$ cat src/rtl/lb_cmd_bridge.sv
// Byte-stream to local-bus master bridge.
// Receives opcode/address/data command frames on an 8-bit input stream, issues one
// local-bus read or write per frame, waits for completion (with timeout) and returns
// a response frame on an 8-bit output stream. All outputs are registered.
module lb_cmd_bridge #(
    parameter int LB_DATA_W      = 32,
    parameter int LB_ADDR_W      = 16,
    parameter int TIMEOUT_CYCLES = 1024
) (
    input  logic                 clk,
    input  logic                 rst_n,
    input  logic                 rx_valid,
    input  logic [7:0]           rx_data,
    output logic                 rx_rdy,
    output logic                 tx_valid,
    output logic [7:0]           tx_data,
    input  logic                 tx_rdy,
    output logic                 lb_wr_en,
    output logic                 lb_rd_en,
    output logic [LB_ADDR_W-1:0] lb_addr,
    output logic [LB_DATA_W-1:0] lb_wr_data,
    input  logic                 lb_wr_valid,
    input  logic                 lb_rd_valid,
    input  logic [LB_DATA_W-1:0] lb_rd_data,
    output logic                 busy,
    output logic [7:0]           err_cnt
);

    localparam int AB   = LB_ADDR_W / 8;
    localparam int DB   = LB_DATA_W / 8;
    localparam int TO_W = $clog2(TIMEOUT_CYCLES);

    localparam logic [7:0]      AB_LAST = 8'(AB - 1);
    localparam logic [7:0]      DB_LAST = 8'(DB - 1);
    localparam logic [7:0]      DB_CNT  = 8'(DB);
    localparam logic [TO_W-1:0] TO_LAST = TO_W'(TIMEOUT_CYCLES - 1);
    localparam logic [TO_W-1:0] TO_ONE  = TO_W'(1);

    localparam logic [7:0] OP_WR   = 8'h57;
    localparam logic [7:0] OP_RD   = 8'h52;
    localparam logic [7:0] RSP_WR  = 8'h4B;
    localparam logic [7:0] RSP_RD  = 8'h44;
    localparam logic [7:0] RSP_TO  = 8'h54;
    localparam logic [7:0] RSP_BAD = 8'h45;

    typedef enum logic [2:0] {
        StIdle,
        StAddr,
        StData,
        StIssue,
        StWait,
        StResp
    } state_t;

    state_t                state;
    logic                  is_wr;
    logic [7:0]            byte_cnt;
    logic [TO_W-1:0]       to_cnt;
    logic [LB_DATA_W-1:0]  resp_sr;
    // Number of response bytes still to send after the one currently on tx_data.
    logic [7:0]            resp_left;
    logic                  rx_fire;
    logic                  tx_fire;
    logic [7:0]            err_inc;

    assign rx_fire = rx_valid && rx_rdy;
    assign tx_fire = tx_valid && tx_rdy;
    assign err_inc = (err_cnt == 8'hFF) ? err_cnt : err_cnt + 8'd1;

    // Frame parser, bus sequencer and response serializer in one registered FSM.
    always_ff @(posedge clk or negedge rst_n) begin
        if (!rst_n) begin
            state      <= StIdle;
            is_wr      <= 1'b0;
            byte_cnt   <= '0;
            to_cnt     <= '0;
            resp_sr    <= '0;
            resp_left  <= '0;
            rx_rdy     <= 1'b0;
            tx_valid   <= 1'b0;
            tx_data    <= '0;
            lb_wr_en   <= 1'b0;
            lb_rd_en   <= 1'b0;
            lb_addr    <= '0;
            lb_wr_data <= '0;
            busy       <= 1'b0;
            err_cnt    <= '0;
        end else begin
            // Strobes are single-cycle; only the ADDR/DATA exits raise them.
            lb_wr_en <= 1'b0;
            lb_rd_en <= 1'b0;
            case (state)
                StIdle: begin
                    rx_rdy <= 1'b1;
                    busy   <= 1'b0;
                    if (rx_fire) begin
                        byte_cnt <= '0;
                        busy     <= 1'b1;
                        if (rx_data == OP_WR || rx_data == OP_RD) begin
                            is_wr <= (rx_data == OP_WR);
                            state <= StAddr;
                        end else begin
                            rx_rdy    <= 1'b0;
                            tx_valid  <= 1'b1;
                            tx_data   <= RSP_BAD;
                            resp_left <= '0;
                            err_cnt   <= err_inc;
                            state     <= StResp;
                        end
                    end
                end

                StAddr: begin
                    if (rx_fire) begin
                        lb_addr <= LB_ADDR_W'({lb_addr, rx_data});
                        if (byte_cnt == AB_LAST) begin
                            byte_cnt <= '0;
                            if (is_wr) begin
                                state <= StData;
                            end else begin
                                rx_rdy   <= 1'b0;
                                lb_rd_en <= 1'b1;
                                state    <= StIssue;
                            end
                        end else begin
                            byte_cnt <= byte_cnt + 8'd1;
                        end
                    end
                end

                StData: begin
                    if (rx_fire) begin
                        lb_wr_data <= LB_DATA_W'({lb_wr_data, rx_data});
                        if (byte_cnt == DB_LAST) begin
                            byte_cnt <= '0;
                            rx_rdy   <= 1'b0;
                            lb_wr_en <= 1'b1;
                            state    <= StIssue;
                        end else begin
                            byte_cnt <= byte_cnt + 8'd1;
                        end
                    end
                end

                StIssue: begin
                    to_cnt <= '0;
                    state  <= StWait;
                end

                StWait: begin
                    // A matching valid takes priority over the final timeout cycle.
                    if (is_wr ? lb_wr_valid : lb_rd_valid) begin
                        tx_valid <= 1'b1;
                        state    <= StResp;
                        if (is_wr) begin
                            tx_data   <= RSP_WR;
                            resp_left <= '0;
                        end else begin
                            tx_data   <= RSP_RD;
                            resp_sr   <= lb_rd_data;
                            resp_left <= DB_CNT;
                        end
                    end else if (to_cnt == TO_LAST) begin
                        tx_valid  <= 1'b1;
                        tx_data   <= RSP_TO;
                        resp_left <= '0;
                        err_cnt   <= err_inc;
                        state     <= StResp;
                    end else begin
                        to_cnt <= to_cnt + TO_ONE;
                    end
                end

                StResp: begin
                    if (tx_fire) begin
                        if (resp_left == 8'd0) begin
                            tx_valid <= 1'b0;
                            rx_rdy   <= 1'b1;
                            busy     <= 1'b0;
                            state    <= StIdle;
                        end else begin
                            tx_data   <= resp_sr[LB_DATA_W-1 -: 8];
                            resp_sr   <= resp_sr << 8;
                            resp_left <= resp_left - 8'd1;
                        end
                    end
                end

                default: begin
                    state <= StIdle;
                end
            endcase
        end
    end

endmodule

$ cat config.mk
export PLATFORM = asap7
export DESIGN_NAME = lb_cmd_bridge
export DESIGN_NICKNAME = d
export VERILOG_FILES = /design/src/rtl/lb_cmd_bridge.sv
export SDC_FILE = /design/constraint.sdc
export NUM_CORES = 1
export LEC_CHECK = 0
export ABC_AREA = 1
export CAP_MARGIN = 0
export CORE_ASPECT_RATIO = 2
export CORE_MARGIN = 1
export CORE_UTILIZATION = 50
export CORNER = BC
export CTS_CLUSTER_DIAMETER = 5
export CTS_CLUSTER_SIZE = 20
export DETAILED_ROUTE_END_ITERATION = 8
export DONT_BUFFER_PORTS = 1
export PLACE_DENSITY = 0.73
export SETUP_SLACK_MARGIN = 5.0
export SYNTH_ARGS = -nofsm -noshare
export SYNTH_HDL_FRONTEND = slang
export SYNTH_SLANG_ARGS = --single-unit
$ cat constraint.sdc
# times in ps, capacitances in fF
create_clock -name clk -period 348 [get_ports clk]
set_input_delay 69.6 -clock clk [delete_from_list [all_inputs] [get_ports clk]]
set_output_delay 69.6 -clock clk [all_outputs]
set_load 2 [all_outputs]
==> results.md, run 1 <==
* Pleak at 0.0568 uW
* Leading cell types in the layout, fill and taps excluded: INVx1, DFFASRHQNx1, TIEHIx1, OAI21x1, NOR2x1
* Iter 0 DRT Violations at 129
* Post-layout net count at 1008
* Final Instance Area at 127 um^2
* CTS Buf Count at 17
* Required @ worst endpoint at 402 ps
* Final setup skew at 5.46 ps
* Count of non-filler cells in the finished layout at 1131
* R2R cell count at 9
* Post-CTS setup buffers at 0
* Launching element of the worst setup path: resp_left[0]$_DFFE_PN0P_
* Setup-failing EPs final at 0
* Std cell rows at 78
* Layout Area Growth over Synthesis at 11.6%
* Area of the core region at 223 um^2
* Total Die Area at 295 um^2
* Share of post-route cells with drive strength above 1 at 10.4%
* Antenna-violating nets left at 0
* Ratio of total power to cell area at 25300 nW/um^2
* Path category of the worst min-delay check: input pin to asynchronous set/reset pin
* Initial standard-cell utilization of the core at 51.0%
* Ratio of routed vias to standard cells at 6.26
* Unrepaired setup endpoints after global routing: no
* Origin of the critical flop-to-flop path: resp_left[0]$_DFFE_PN0P_
* Highest achievable clock rate at 3450 MHz
* Clock buffer depth at 2
* Capturing element type of the critical path: register
* Maximum vdd drop at 9860 uV
* # port buffers at 0
* TritonCTS Sinks at 131
* Syn Area/Cell at 0.136 um^2
* Post-synthesis register bit count at 131
* DRC violations left at 0
* Antenna fix cells at 0
* Root Driver: BUFx4
* First-pass GRT wire length at 3.39 mm
* Fin. Hold Viols at 0
* Final clock period utilization by the worst path at 83.3%
* CTS tree: done
* H-Tree Level Count at 4
* Vias in the first global route at 6680
* Total wire length after detailed routing at 2.10 mm
* Fin. max-slew vios at 0
* Sequential cell area fraction in the yosys report at 43.7%
* Pin count of the biggest net entering global routing at 88
* Vias after detailed routing at 7075
* Cell area after placement at 121 um^2
* Total of warnings raised by yosys at 1
* Max capacitance violation total at 0
* Capture point of the worst reg-to-reg path: resp_sr[3]$_DFFE_PN0P_
* Gate count after technology mapping at 836
* Global route total overflow at 0
* Ports placed on the boundary at 115
* Final sum of negative setup slack at 0 ps
* Cell area after technology mapping at 114 um^2
* Data arrival at the endpoint of the critical path at 344 ps
* Worst slew margin relative to its limit at 40.9%
* Number of different library cells in the post-synthesis netlist at 35
* Commonest non-fill, non-tap cell in the layout: INVx1
* Measured slew at the worst slew-check pin at 189 ps
* Placer congestion estimate at 0.556
* Post-detailed-route wirelength per cell at 1.85 um
* Die height at 23.3 um
* Total global routing track utilization at 8.95%
* Worst-Skew Late Latency at 65 ps
* Worst setup SP type: register
* Post-route minimum period at 290 ps
* Outcome: finished, final reports clean
* Reg clk slew, reported paths at 12 ps
* Worst setup path class: register to register
* Count of placed standard cells including taps at 1097
* Biggest fanout along the worst timing path at 19
* Worst setup endpoint: resp_sr[3]$_DFFE_PN0P_
* Die W at 12.7 um
* Initial DRT Pass Iterations at 4
* Worst reg2reg setup slack at 58 ps
* DPL Wire Length at 1.58 mm
## critical path, stage by stage, from the launching register on
cell         delay [ps]
DFFASRHQNx1          57
NAND2x2              20
NOR2x2               16
NAND3x2              17
NOR3x2               18
NAND2x2              30
INVx2                46
BUFx6f               32
OAI21x1              16
OAI21x1              11
## through the flow
| step | hold WS, ps | worst slack (ps) | total power (uW) | utilization, % |
|---|---|---|---|---|
| floorplan | 35.8 | 116 | 2540 | - |
| global placement | 37.0 | 66.5 | 2580 | 54.4 |
| detailed placement | 37.9 | 62.4 | 2600 | 54.4 |
| CTS | 6.61 | 60.3 | 3230 | 56.9 |
| global route | 3.93 | 45.9 | 3330 | 56.9 |
| finish | 5.52 | 58.1 | 3200 | 56.9 |
## kinds of logic (layout without fill, tap and decap cells)
| kind of cell | Yosys count | after routing | share of synthesized area [%] |
|---|---|---|---|
| compound gates | 230 | 230 | 21.3 |
| flops | 131 | 131 | 43.7 |
| simple gates | 266 | 266 | 23.6 |
| buf+inv | 196 | 205 | 9.71 |
| other cells | 1 | 131 | 0.0385 |
| xor+xnor | 12 | 12 | 1.69 |
## Yosys cell counts
library cell    n  area share [%]
INVx1         151             5.8
DFFASRHQNx1   131              44
OAI21x1       114              12
NOR2x1         98             7.5
AO21x1         92             7.1
NAND2x1        87             6.7
NAND3x1        26             3.7
AND3x1         19             1.5
BUFx2          18             1.2
AOI21x1        15             1.5
AND2x2         12            0.92
XOR2x2         11             1.6
INVx2           8            0.41
BUFx6f          7            0.90
NAND2x2         7            0.90
NOR2x2          6            0.77
NOR3x1          5            0.71
OA21x2          5            0.45
BUFx12f         3            0.69
BUFx3           3            0.23
BUFx4           3            0.27
OR4x1           2            0.18
AND3x4          1            0.18
AND4x1          1           0.090
AO221x1         1            0.13
AOI211x1        1            0.15
AOI22x1         1            0.13
BUFx4f          1            0.10
INVx3           1           0.064
INVx4           1           0.077
NAND3x2         1            0.26
NOR3x2          1            0.26
OA211x2         1            0.10
TIEHIx1         1           0.038
XNOR2x2         1            0.14
## timing repair
item | CTS | global route
endpoints found under the setup margin | 0 | 0
endpoints found under the hold margin | 87 | 0
hold buffers | 2 | 0
## final cells by class
cell class	count	area, um^2
clock buffer	20	4.07
clock inverter	12	1.36
fill	1208	96.0
inverter	161	7.23
multi-input combinational	508	53.0
sequential	131	49.7
tap	156	4.55
tie	131	5.73
timing repair buffer	12	1.24
## sequential cells by signal (all words and copies together) (netlist names)
| name | flops |
|---|---|
| resp_sr | 32 |
| state | 3 |
| rx_rdy | 1 |
| tx_valid | 1 |
| resp_left | 8 |
| lb_addr | 16 |
| is_wr | 1 |
| lb_rd_en | 1 |
| to_cnt | 10 |
| tx_data | 8 |
| err_cnt | 8 |
| byte_cnt | 8 |
| busy | 1 |
| lb_wr_data | 32 |
| lb_wr_en | 1 |
## where the power goes
part           internal [uW]  switching [uW]  leakage (uW)
Sequential               793             161        0.0141
Combinational            529            1110        0.0379
Clock                    353             261       0.00477
Total                   1680            1530        0.0568
## worst min-delay path by stage
stage / start / end / slack, ps
floorplan: err_cnt[7]$_DFFE_PN0P_ / err_cnt[7]$_DFFE_PN0P_ / 36
global placement: err_cnt[7]$_DFFE_PN0P_ / err_cnt[7]$_DFFE_PN0P_ / 37
detailed placement: err_cnt[7]$_DFFE_PN0P_ / err_cnt[7]$_DFFE_PN0P_ / 38
CTS: lb_rd_data[7] / resp_sr[7]$_DFFE_PN0P_ / 7
global route: lb_rd_data[6] / resp_sr[6]$_DFFE_PN0P_ / 4
finish: rst_n / resp_sr[19]$_DFFE_PN0P_ / 6
## layer usage
metal,vias to the layer above,wire length (um),global-route usage (%)
M7,-,0,0
M4,47,194,3.75
M2,3972,682,17.0
M5,0,43,2.39
M3,321,1170,20.3
M1,2735,-,-
M6,0,0,0
(Power assumes the default switching activity.)
==> run 2, diff against run 1 <==
--- a/config.mk
+++ b/config.mk
@@ -15,7 +15,7 @@
 export CTS_CLUSTER_SIZE = 20
 export DETAILED_ROUTE_END_ITERATION = 8
 export DONT_BUFFER_PORTS = 1
-export PLACE_DENSITY = 0.73
+export PLACE_DENSITY = 0.75
 export SETUP_SLACK_MARGIN = 5.0
 export SYNTH_ARGS = -nofsm -noshare
 export SYNTH_HDL_FRONTEND = slang
==> constraint.sdc (replaced) <==
# times in ps, capacitances in fF
create_clock -name clk -period 250 [get_ports clk]
set_input_delay 50 -clock clk [delete_from_list [all_inputs] [get_ports clk]]
set_output_delay 50 -clock clk [all_outputs]
set_load 2 [all_outputs]
==> run 2 against run 1 <==
Design area up 4.0%. Sequential cell count unchanged. Global-route usage is 0.25 points higher. Via count increased by 6.2%. Largest power group unchanged. Sequential share of layout area shrank 1.5 points. Critical path type unchanged. Non-clock buffer count grew 62. First-iteration DRC count fell by 33%. Cell count rose by 5.5%. Critical endpoint is now resp_sr[17]$_DFFE_PN0P_. Clock power up 40%.
==> results.md, run 2 (synthesis results as in run 1) <==
* Ports placed on the boundary at 115 (unchanged)
* Area of the core region at 223 um^2 (unchanged)
* Leading cell types in the layout, fill and taps excluded: INVx1, DFFASRHQNx1, TIEHIx1, OAI21x1, NOR2x1
* Post-CTS setup buffers at 0 (unchanged)
* Count of placed standard cells including taps at 1116 (+1.7%)
* Reg clk slew, reported paths at 12 ps (about the same)
* Area used by sequential logic in the layout at 49.7 um^2 (unchanged)
* Switching part of the total power at 46.7% (-1.0 points)
* Antenna fix cells at 0 (unchanged)
* Area occupied by multi-input gates at 53.1 um^2 (+0.11%)
* Unrepaired setup endpoints after global routing: yes
* Final clock period utilization by the worst path at 94.8% (+12 points)
* Measured slew at the worst slew-check pin at 296 ps (+107 ps)
* Proportion of power drawn by flip-flops and latches at 28.6% (-1.2 points)
* Pint at 2450 uW (+46%)
* Setup-failing EPs final at 0 (unchanged)
* Die W at 12.7 um (unchanged)
* Fin. max-slew vios at 0 (unchanged)
* Die height at 23.3 um (unchanged)
* Setup slack after placement at 11.8 ps (-50.6 ps)
* Relative contribution of combinational cells to total power at 52.6% (+1.5 points)
* Antenna-violating nets left at 0 (unchanged)
* Share of post-route cells with drive strength above 1 at 15.8% (+5.5 points)
* Utilization after layout at 59.2% (+2.3 points)
* Required @ worst endpoint at 306 ps (-97 ps)
* Fillers at 1123 (-7.0%)
* CTS Buf Count at 17 (unchanged)
* Path category of the worst min-delay check: input pin to register
* Post-layout net count at 1070 (+6.2%)
* Global route total overflow at 0 (unchanged)
* Maximum vdd drop at 13200 uV (+34%)
* Post-route minimum period at 237 ps (-52.9 ps)
* Pleak at 0.0611 uW (+7.6%)
* Highest achievable clock rate at 4220 MHz (+22%)
* Worst-Skew Late Latency at 64 ps (about the same)
* Ratio of routed vias to standard cells at 6.30 (+0.67%)
* Vias after detailed routing at 7513 (+6.2%)
* Total wire length after detailed routing at 2.18 mm (+3.9%)
* DPL Wire Length at 1.62 mm (+2.5%)
* Count of non-filler cells in the finished layout at 1193 (+5.5%)
* Worst setup margin at 13.0 ps (-45.1 ps)
* Fin. Hold Viols at 0 (unchanged)
* Placer congestion estimate at 0.579 (+4.1%)
* # port buffers at 0 (unchanged)
* DRC violations left at 0 (unchanged)
* Root Driver: BUFx4
* Slowest stage delay, CP at 54 ps (-3 ps)
* Capturing element type of the critical path: register
* Ratio of total power to cell area at 34800 nW/um^2 (+38%)
* Worst slew margin relative to its limit at 7.43% (-33 points)
* Worst setup path class: register to register
* Sw power at 2140 uW (+40%)
* Outcome: finished, final reports clean
* Total global routing track utilization at 9.19% (+0.25 points)
* Vias in the first global route at 7044 (+5.4%)
* Cell with the biggest individual delay on the critical path: DFFASRHQNx1
* Pin count of the biggest net entering global routing at 132 (+50%)
* Worst setup SP type: register
* CTS tree: done
* Data arrival at the endpoint of the critical path at 293 ps (-52 ps)
* First-pass GRT wire length at 3.50 mm (+3.5%)
* Biggest fanout along the worst timing path at 13 (-6)
* Layout Area Growth over Synthesis at 16.0%
* Total Die Area at 295 um^2 (unchanged)
* Registers with the most flip-flops: lb_wr_data (32), resp_sr (32), lb_addr (16)
* Critical path, cell by cell: NAND2x2, NOR2x2, NAND3x2, NOR3x2, NAND2x2, INVx2, BUFx3, OAI21x1, OAI21x1
* Final setup skew at 4.33 ps (-1.13 ps)
* Commonest non-fill, non-tap cell in the layout: INVx1
* H-Tree Level Count at 4 (unchanged)
* Final Power at 4590 uW (+43%)
* TritonCTS Sinks at 131 (unchanged)
* Worst reg2reg setup slack at 13 ps (-45 ps)
* Max capacitance violation total at 0 (unchanged)
* Post-detailed-route wirelength per cell at 1.82 um (-1.5%)
* Final sum of negative setup slack at 0 ps (unchanged)
* Initial DRT Pass Iterations at 4 (unchanged)
* Clock power share at 18.7% (-0.5 points)
* Initial standard-cell utilization of the core at 51.0% (unchanged)
* Std cell rows at 78 (unchanged)
* Iter 0 DRT Violations at 87 (-33%)
* Clock buffer depth at 2 (unchanged)
run 2: final timing paths:
check | endpoint | depth (start not counted) | from
setup / recovery | resp_sr[17]$_DFFE_PN0P_ | 9 | resp_left[1]$_DFFE_PN0P_
hold / removal | resp_sr[11]$_DFFE_PN0P_ | 3 | lb_rd_data[11]
setup reg to reg | resp_sr[17]$_DFFE_PN0P_ | 9 | resp_left[1]$_DFFE_PN0P_
hold reg to reg | err_cnt[7]$_DFFE_PN0P_ | 1 | err_cnt[7]$_DFFE_PN0P_
max in group asynchronous | resp_sr[2]$_DFFE_PN0P_ | 3 | rst_n
min in group asynchronous | err_cnt[0]$_DFFE_PN0P_ | 3 | rst_n
run 2: timing repair:
item	in CTS	in global routing
hold buffers	37	8
endpoints found under the hold margin	169	9
endpoints found under the setup margin	0	1
run 2: metal layers:
metal  wire, um  vias up  track usage, %
M3         1220      359            20.5
M1            -     2859               -
M5           66        0            3.12
M7            0        -               0
M6            0        0               0
M2          701     4245            18.4
M4          184       50            2.71
run 2: layout make-up:
class / instances / share of cell area [%]
Tap cell: 156 / 3.45
Multi-Input combinational cell: 508 / 40.2
Clock buffer: 23 / 3.37
Sequential cell: 131 / 37.7
Tie cell: 131 / 4.34
Timing Repair Buffer: 74 / 4.84
Inverter: 161 / 5.48
Clock inverter: 9 / 0.608
run 2: power groups by stage:
stage          clock, uW  sequential [uW]  combinational (uW)
4_1_cts              867             1320                2420
6_report             859             1320                2420
5_1_grt              894             1330                2530
3_3_place_gp           0             1320                2370
2_1_floorplan          0             1300                2230
3_5_place_dp           0             1330                2380
run 2: metrics by stage:
stage	hold slack, ps	area (um^2)
2_1_floorplan	33.1	119
3_3_place_gp	36.7	123
3_5_place_dp	37.8	123
4_1_cts	0.387	131
5_1_grt	0.00769	132
6_report	2.57	132
run 2: worst max-delay path: cells and delay by family, from the launching register on:
kind | cells | cell delay [ps]
simple gates | 5 | 91
buf+inv | 2 | 52
compound gates | 2 | 23
flops | 1 | 54
==> run 3, diff against run 2 <==
--- a/config.mk
+++ b/config.mk
@@ -7,15 +7,17 @@
 export LEC_CHECK = 0
 export ABC_AREA = 1
 export CAP_MARGIN = 0
+export CELL_PAD_IN_SITES_DETAIL_PLACEMENT = 0
+export CELL_PAD_IN_SITES_GLOBAL_PLACEMENT = 1
 export CORE_ASPECT_RATIO = 2
 export CORE_MARGIN = 1
-export CORE_UTILIZATION = 50
+export CORE_UTILIZATION = 46
 export CORNER = BC
-export CTS_CLUSTER_DIAMETER = 5
+export CTS_CLUSTER_DIAMETER = 25
 export CTS_CLUSTER_SIZE = 20
 export DETAILED_ROUTE_END_ITERATION = 8
 export DONT_BUFFER_PORTS = 1
-export PLACE_DENSITY = 0.75
+export PLACE_DENSITY = 0.83
 export SETUP_SLACK_MARGIN = 5.0
 export SYNTH_ARGS = -nofsm -noshare
 export SYNTH_HDL_FRONTEND = slang
==> run 3 against run 2 <==
Via count shrank 1.9%. Critical endpoint is now resp_sr[8]$_DFFE_PN0P_. Sequential share of layout area shrank 0.50 points. Clock power grew 28%. Design area grew 1.3%. Register-to-register slack lost 2 ps. Global-route usage shrank 0.94 points. First-iteration DRC count grew 46%. Die area grew 7.6%. Sequential cell count is the same. Worst setup slack lost 1.7 ps. Count of clock-buffer cells in the layout grew 2.
==> results.md, run 3 (synthesis results as in run 1) <==
* Outcome: finished, final reports clean
* Switching part of the total power at 44.8% (-1.9 points)
* Reg clk slew, reported paths at 10 ps (-2 ps)
* Fin. max-slew vios at 0 (unchanged)
* Die height at 24.2 um (+3.9%)
* Initial DRT Pass Iterations at 4 (unchanged)
* First-pass GRT wire length at 3.41 mm (-2.6%)
* Worst setup SP type: register
* Worst reg2reg setup slack at 11 ps (-2 ps)
* Capturing element type of the critical path: register
* Initial standard-cell utilization of the core at 46.4% (-4.6 points)
* # port buffers at 0 (unchanged)
* Placer congestion estimate at 0.556 (-3.9%)
* Path category of the worst min-delay check: input pin to register
* Ratio of routed vias to standard cells at 6.14 (-2.4%)
* Total global routing track utilization at 8.26% (-0.94 points)
* Clock buffer depth at 2 (unchanged)
* CTS Buf Count at 17 (unchanged)
* Origin of the critical flop-to-flop path: state[1]$_DFFE_PN0P_
* Relative contribution of combinational cells to total power at 49.9% (-2.7 points)
* Unrepaired setup endpoints after global routing: no
* Ports placed on the boundary at 115 (unchanged)
* Pint at 2660 uW (+8.6%)
* Sw power at 2160 uW (+0.70%)
* Std cell rows at 82 (+5.1%)
* Proportion of power drawn by flip-flops and latches at 27.2% (-1.4 points)
* Startpoint of the worst hold path: rx_data[2]
* H-Tree Level Count at 4 (unchanged)
* Antenna fix cells at 0 (unchanged)
* Pleak at 0.0628 uW (+2.6%)
* Final clock period utilization by the worst path at 95.5% (+0.69 points)
* Final sum of negative setup slack at 0 ps (unchanged)
* Fillers at 1304 (+16%)
* Die W at 13.1 um (+3.6%)
* DPL Wire Length at 1.48 mm (-8.7%)
* Maximum vdd drop at 19200 uV (+46%)
* Commonest non-fill, non-tap cell in the layout: INVx1
* Area of the core region at 245 um^2 (+10%)
* Total wire length after detailed routing at 2.09 mm (-4.2%)
* TritonCTS Sinks at 131 (unchanged)
* Share of post-route cells with drive strength above 1 at 15.6% (-0.18 points)
* Total Die Area at 318 um^2 (+7.6%)
* Layout Area Growth over Synthesis at 17.5%
* Final setup skew at 4.97 ps (+0.639 ps)
* Highest achievable clock rate at 4190 MHz (-0.73%)
* Required @ worst endpoint at 293 ps (-13 ps)
* Fin. Hold Viols at 0 (unchanged)
* Launching element of the worst setup path: state[1]$_DFFE_PN0P_
* Count of placed standard cells including taps at 1119 (+0.27%)
* Iter 0 DRT Violations at 127 (+46%)
* Vias in the first global route at 7044 (unchanged)
* Vias after detailed routing at 7373 (-1.9%)
* Setup-failing EPs final at 0 (unchanged)
* Global route total overflow at 0 (unchanged)
* Worst setup path class: register to register
* Post-route minimum period at 239 ps (+1.74 ps)
* Utilization after layout at 54.5% (-4.6 points)
* Antenna-violating nets left at 0 (unchanged)
* Biggest fanout along the worst timing path at 32 (+19)
* Pin count of the biggest net entering global routing at 132 (unchanged)
* Post-detailed-route wirelength per cell at 1.74 um (-4.7%)
* Count of non-filler cells in the finished layout at 1200 (+0.59%)
* Clock power share at 22.9% (+4.2 points)
* Post-layout net count at 1069 (-0.093%)
* Root Driver: BUFx8
* Max capacitance violation total at 0 (unchanged)
* Worst-Skew Late Latency at 60 ps (-4 ps)
* Data arrival at the endpoint of the critical path at 282 ps (-11 ps)
* Measured slew at the worst slew-check pin at 261 ps (-34.8 ps)
* CTS tree: done
* DRC violations left at 0 (unchanged)
* Ratio of total power to cell area at 36000 nW/um^2 (+3.5%)
* Worst slew margin relative to its limit at 18.3% (+11 points)
* Registers with the most flip-flops: lb_wr_data (32), resp_sr (32), lb_addr (16)
* Leading cell types in the layout, fill and taps excluded: INVx1, DFFASRHQNx1, TIEHIx1, OAI21x1, NOR2x1
==> run 3: final timing paths <==
path,end,cells after the start
min in group asynchronous,lb_wr_data[27]$_DFFE_PN0P_,1
worst min register to register,err_cnt[7]$_DFFE_PN0P_,1
max in group asynchronous,resp_sr[13]$_DFFE_PN0P_,1
worst min-delay path,lb_wr_data[2]$_DFFE_PN0P_,2
worst max-delay path,resp_sr[8]$_DFFE_PN0P_,9
worst max register to register,resp_sr[8]$_DFFE_PN0P_,9
==> run 3: power by group through the flow <==
stage / combinational (uW) / sequential (uW) / clock (uW)
after global placement: 2320 / 1330 / 0
after detailed placement: 2340 / 1330 / 0
after floorplan: 2230 / 1300 / 0
after CTS: 2390 / 1320 / 1120
final: 2400 / 1310 / 1100
after global routing: 2530 / 1330 / 1140
==> run 3: layout make-up <==
type / count / area [um^2] / area share (%)
Multi-Input combinational cell: 508 / 53.0 / 39.7
Sequential cell: 131 / 49.7 / 37.2
Inverter: 161 / 7.23 / 5.41
Timing Repair Buffer: 73 / 6.34 / 4.75
Clock buffer: 25 / 6.31 / 4.72
Tie cell: 131 / 5.73 / 4.29
Tap cell: 164 / 4.78 / 3.58
Clock inverter: 7 / 0.569 / 0.425
==> run 3: stage by stage <==
stage	hold WS (ps)	instance area [um^2]	worst slack (ps)	power, uW
after floorplan	33.1	119	17.5	3530
after global placement	37.2	123	17.5	3650
after detailed placement	37.2	123	14.3	3670
after CTS	1.50	133	13.7	4830
after global routing	0.333	134	5.68	4990
final	3.83	134	11.2	4820
==> run 3: routing by layer <==
metal	share of wire (%)	track usage [%]	vias to the layer above	wire (um)
M1	-	-	2858	-
M6	0	0	0	0
M4	8.2	3.16	74	171
M7	0	0	-	0
M5	3.8	2.75	0	79
M2	37	17.4	4095	763
M3	51	17.1	346	1070
==> run 3: critical path: stages, from the launching register on <==
cell and delay (ps):
DFFASRHQNx1 51, INVx3 18, NOR2x2 13, NAND2x2 22, NOR2x2 17, AOI21x1 17
NAND2x2 9, AO21x1 18, BUFx6f 22, OAI21x1 16
==> run 3: repair_timing <==
action | CTS | global route
hold endpoints to repair | 164 | 4
endpoints found under the setup margin | 0 | 38
hold buffers | 42 | 4
setup buffers | 0 | 3
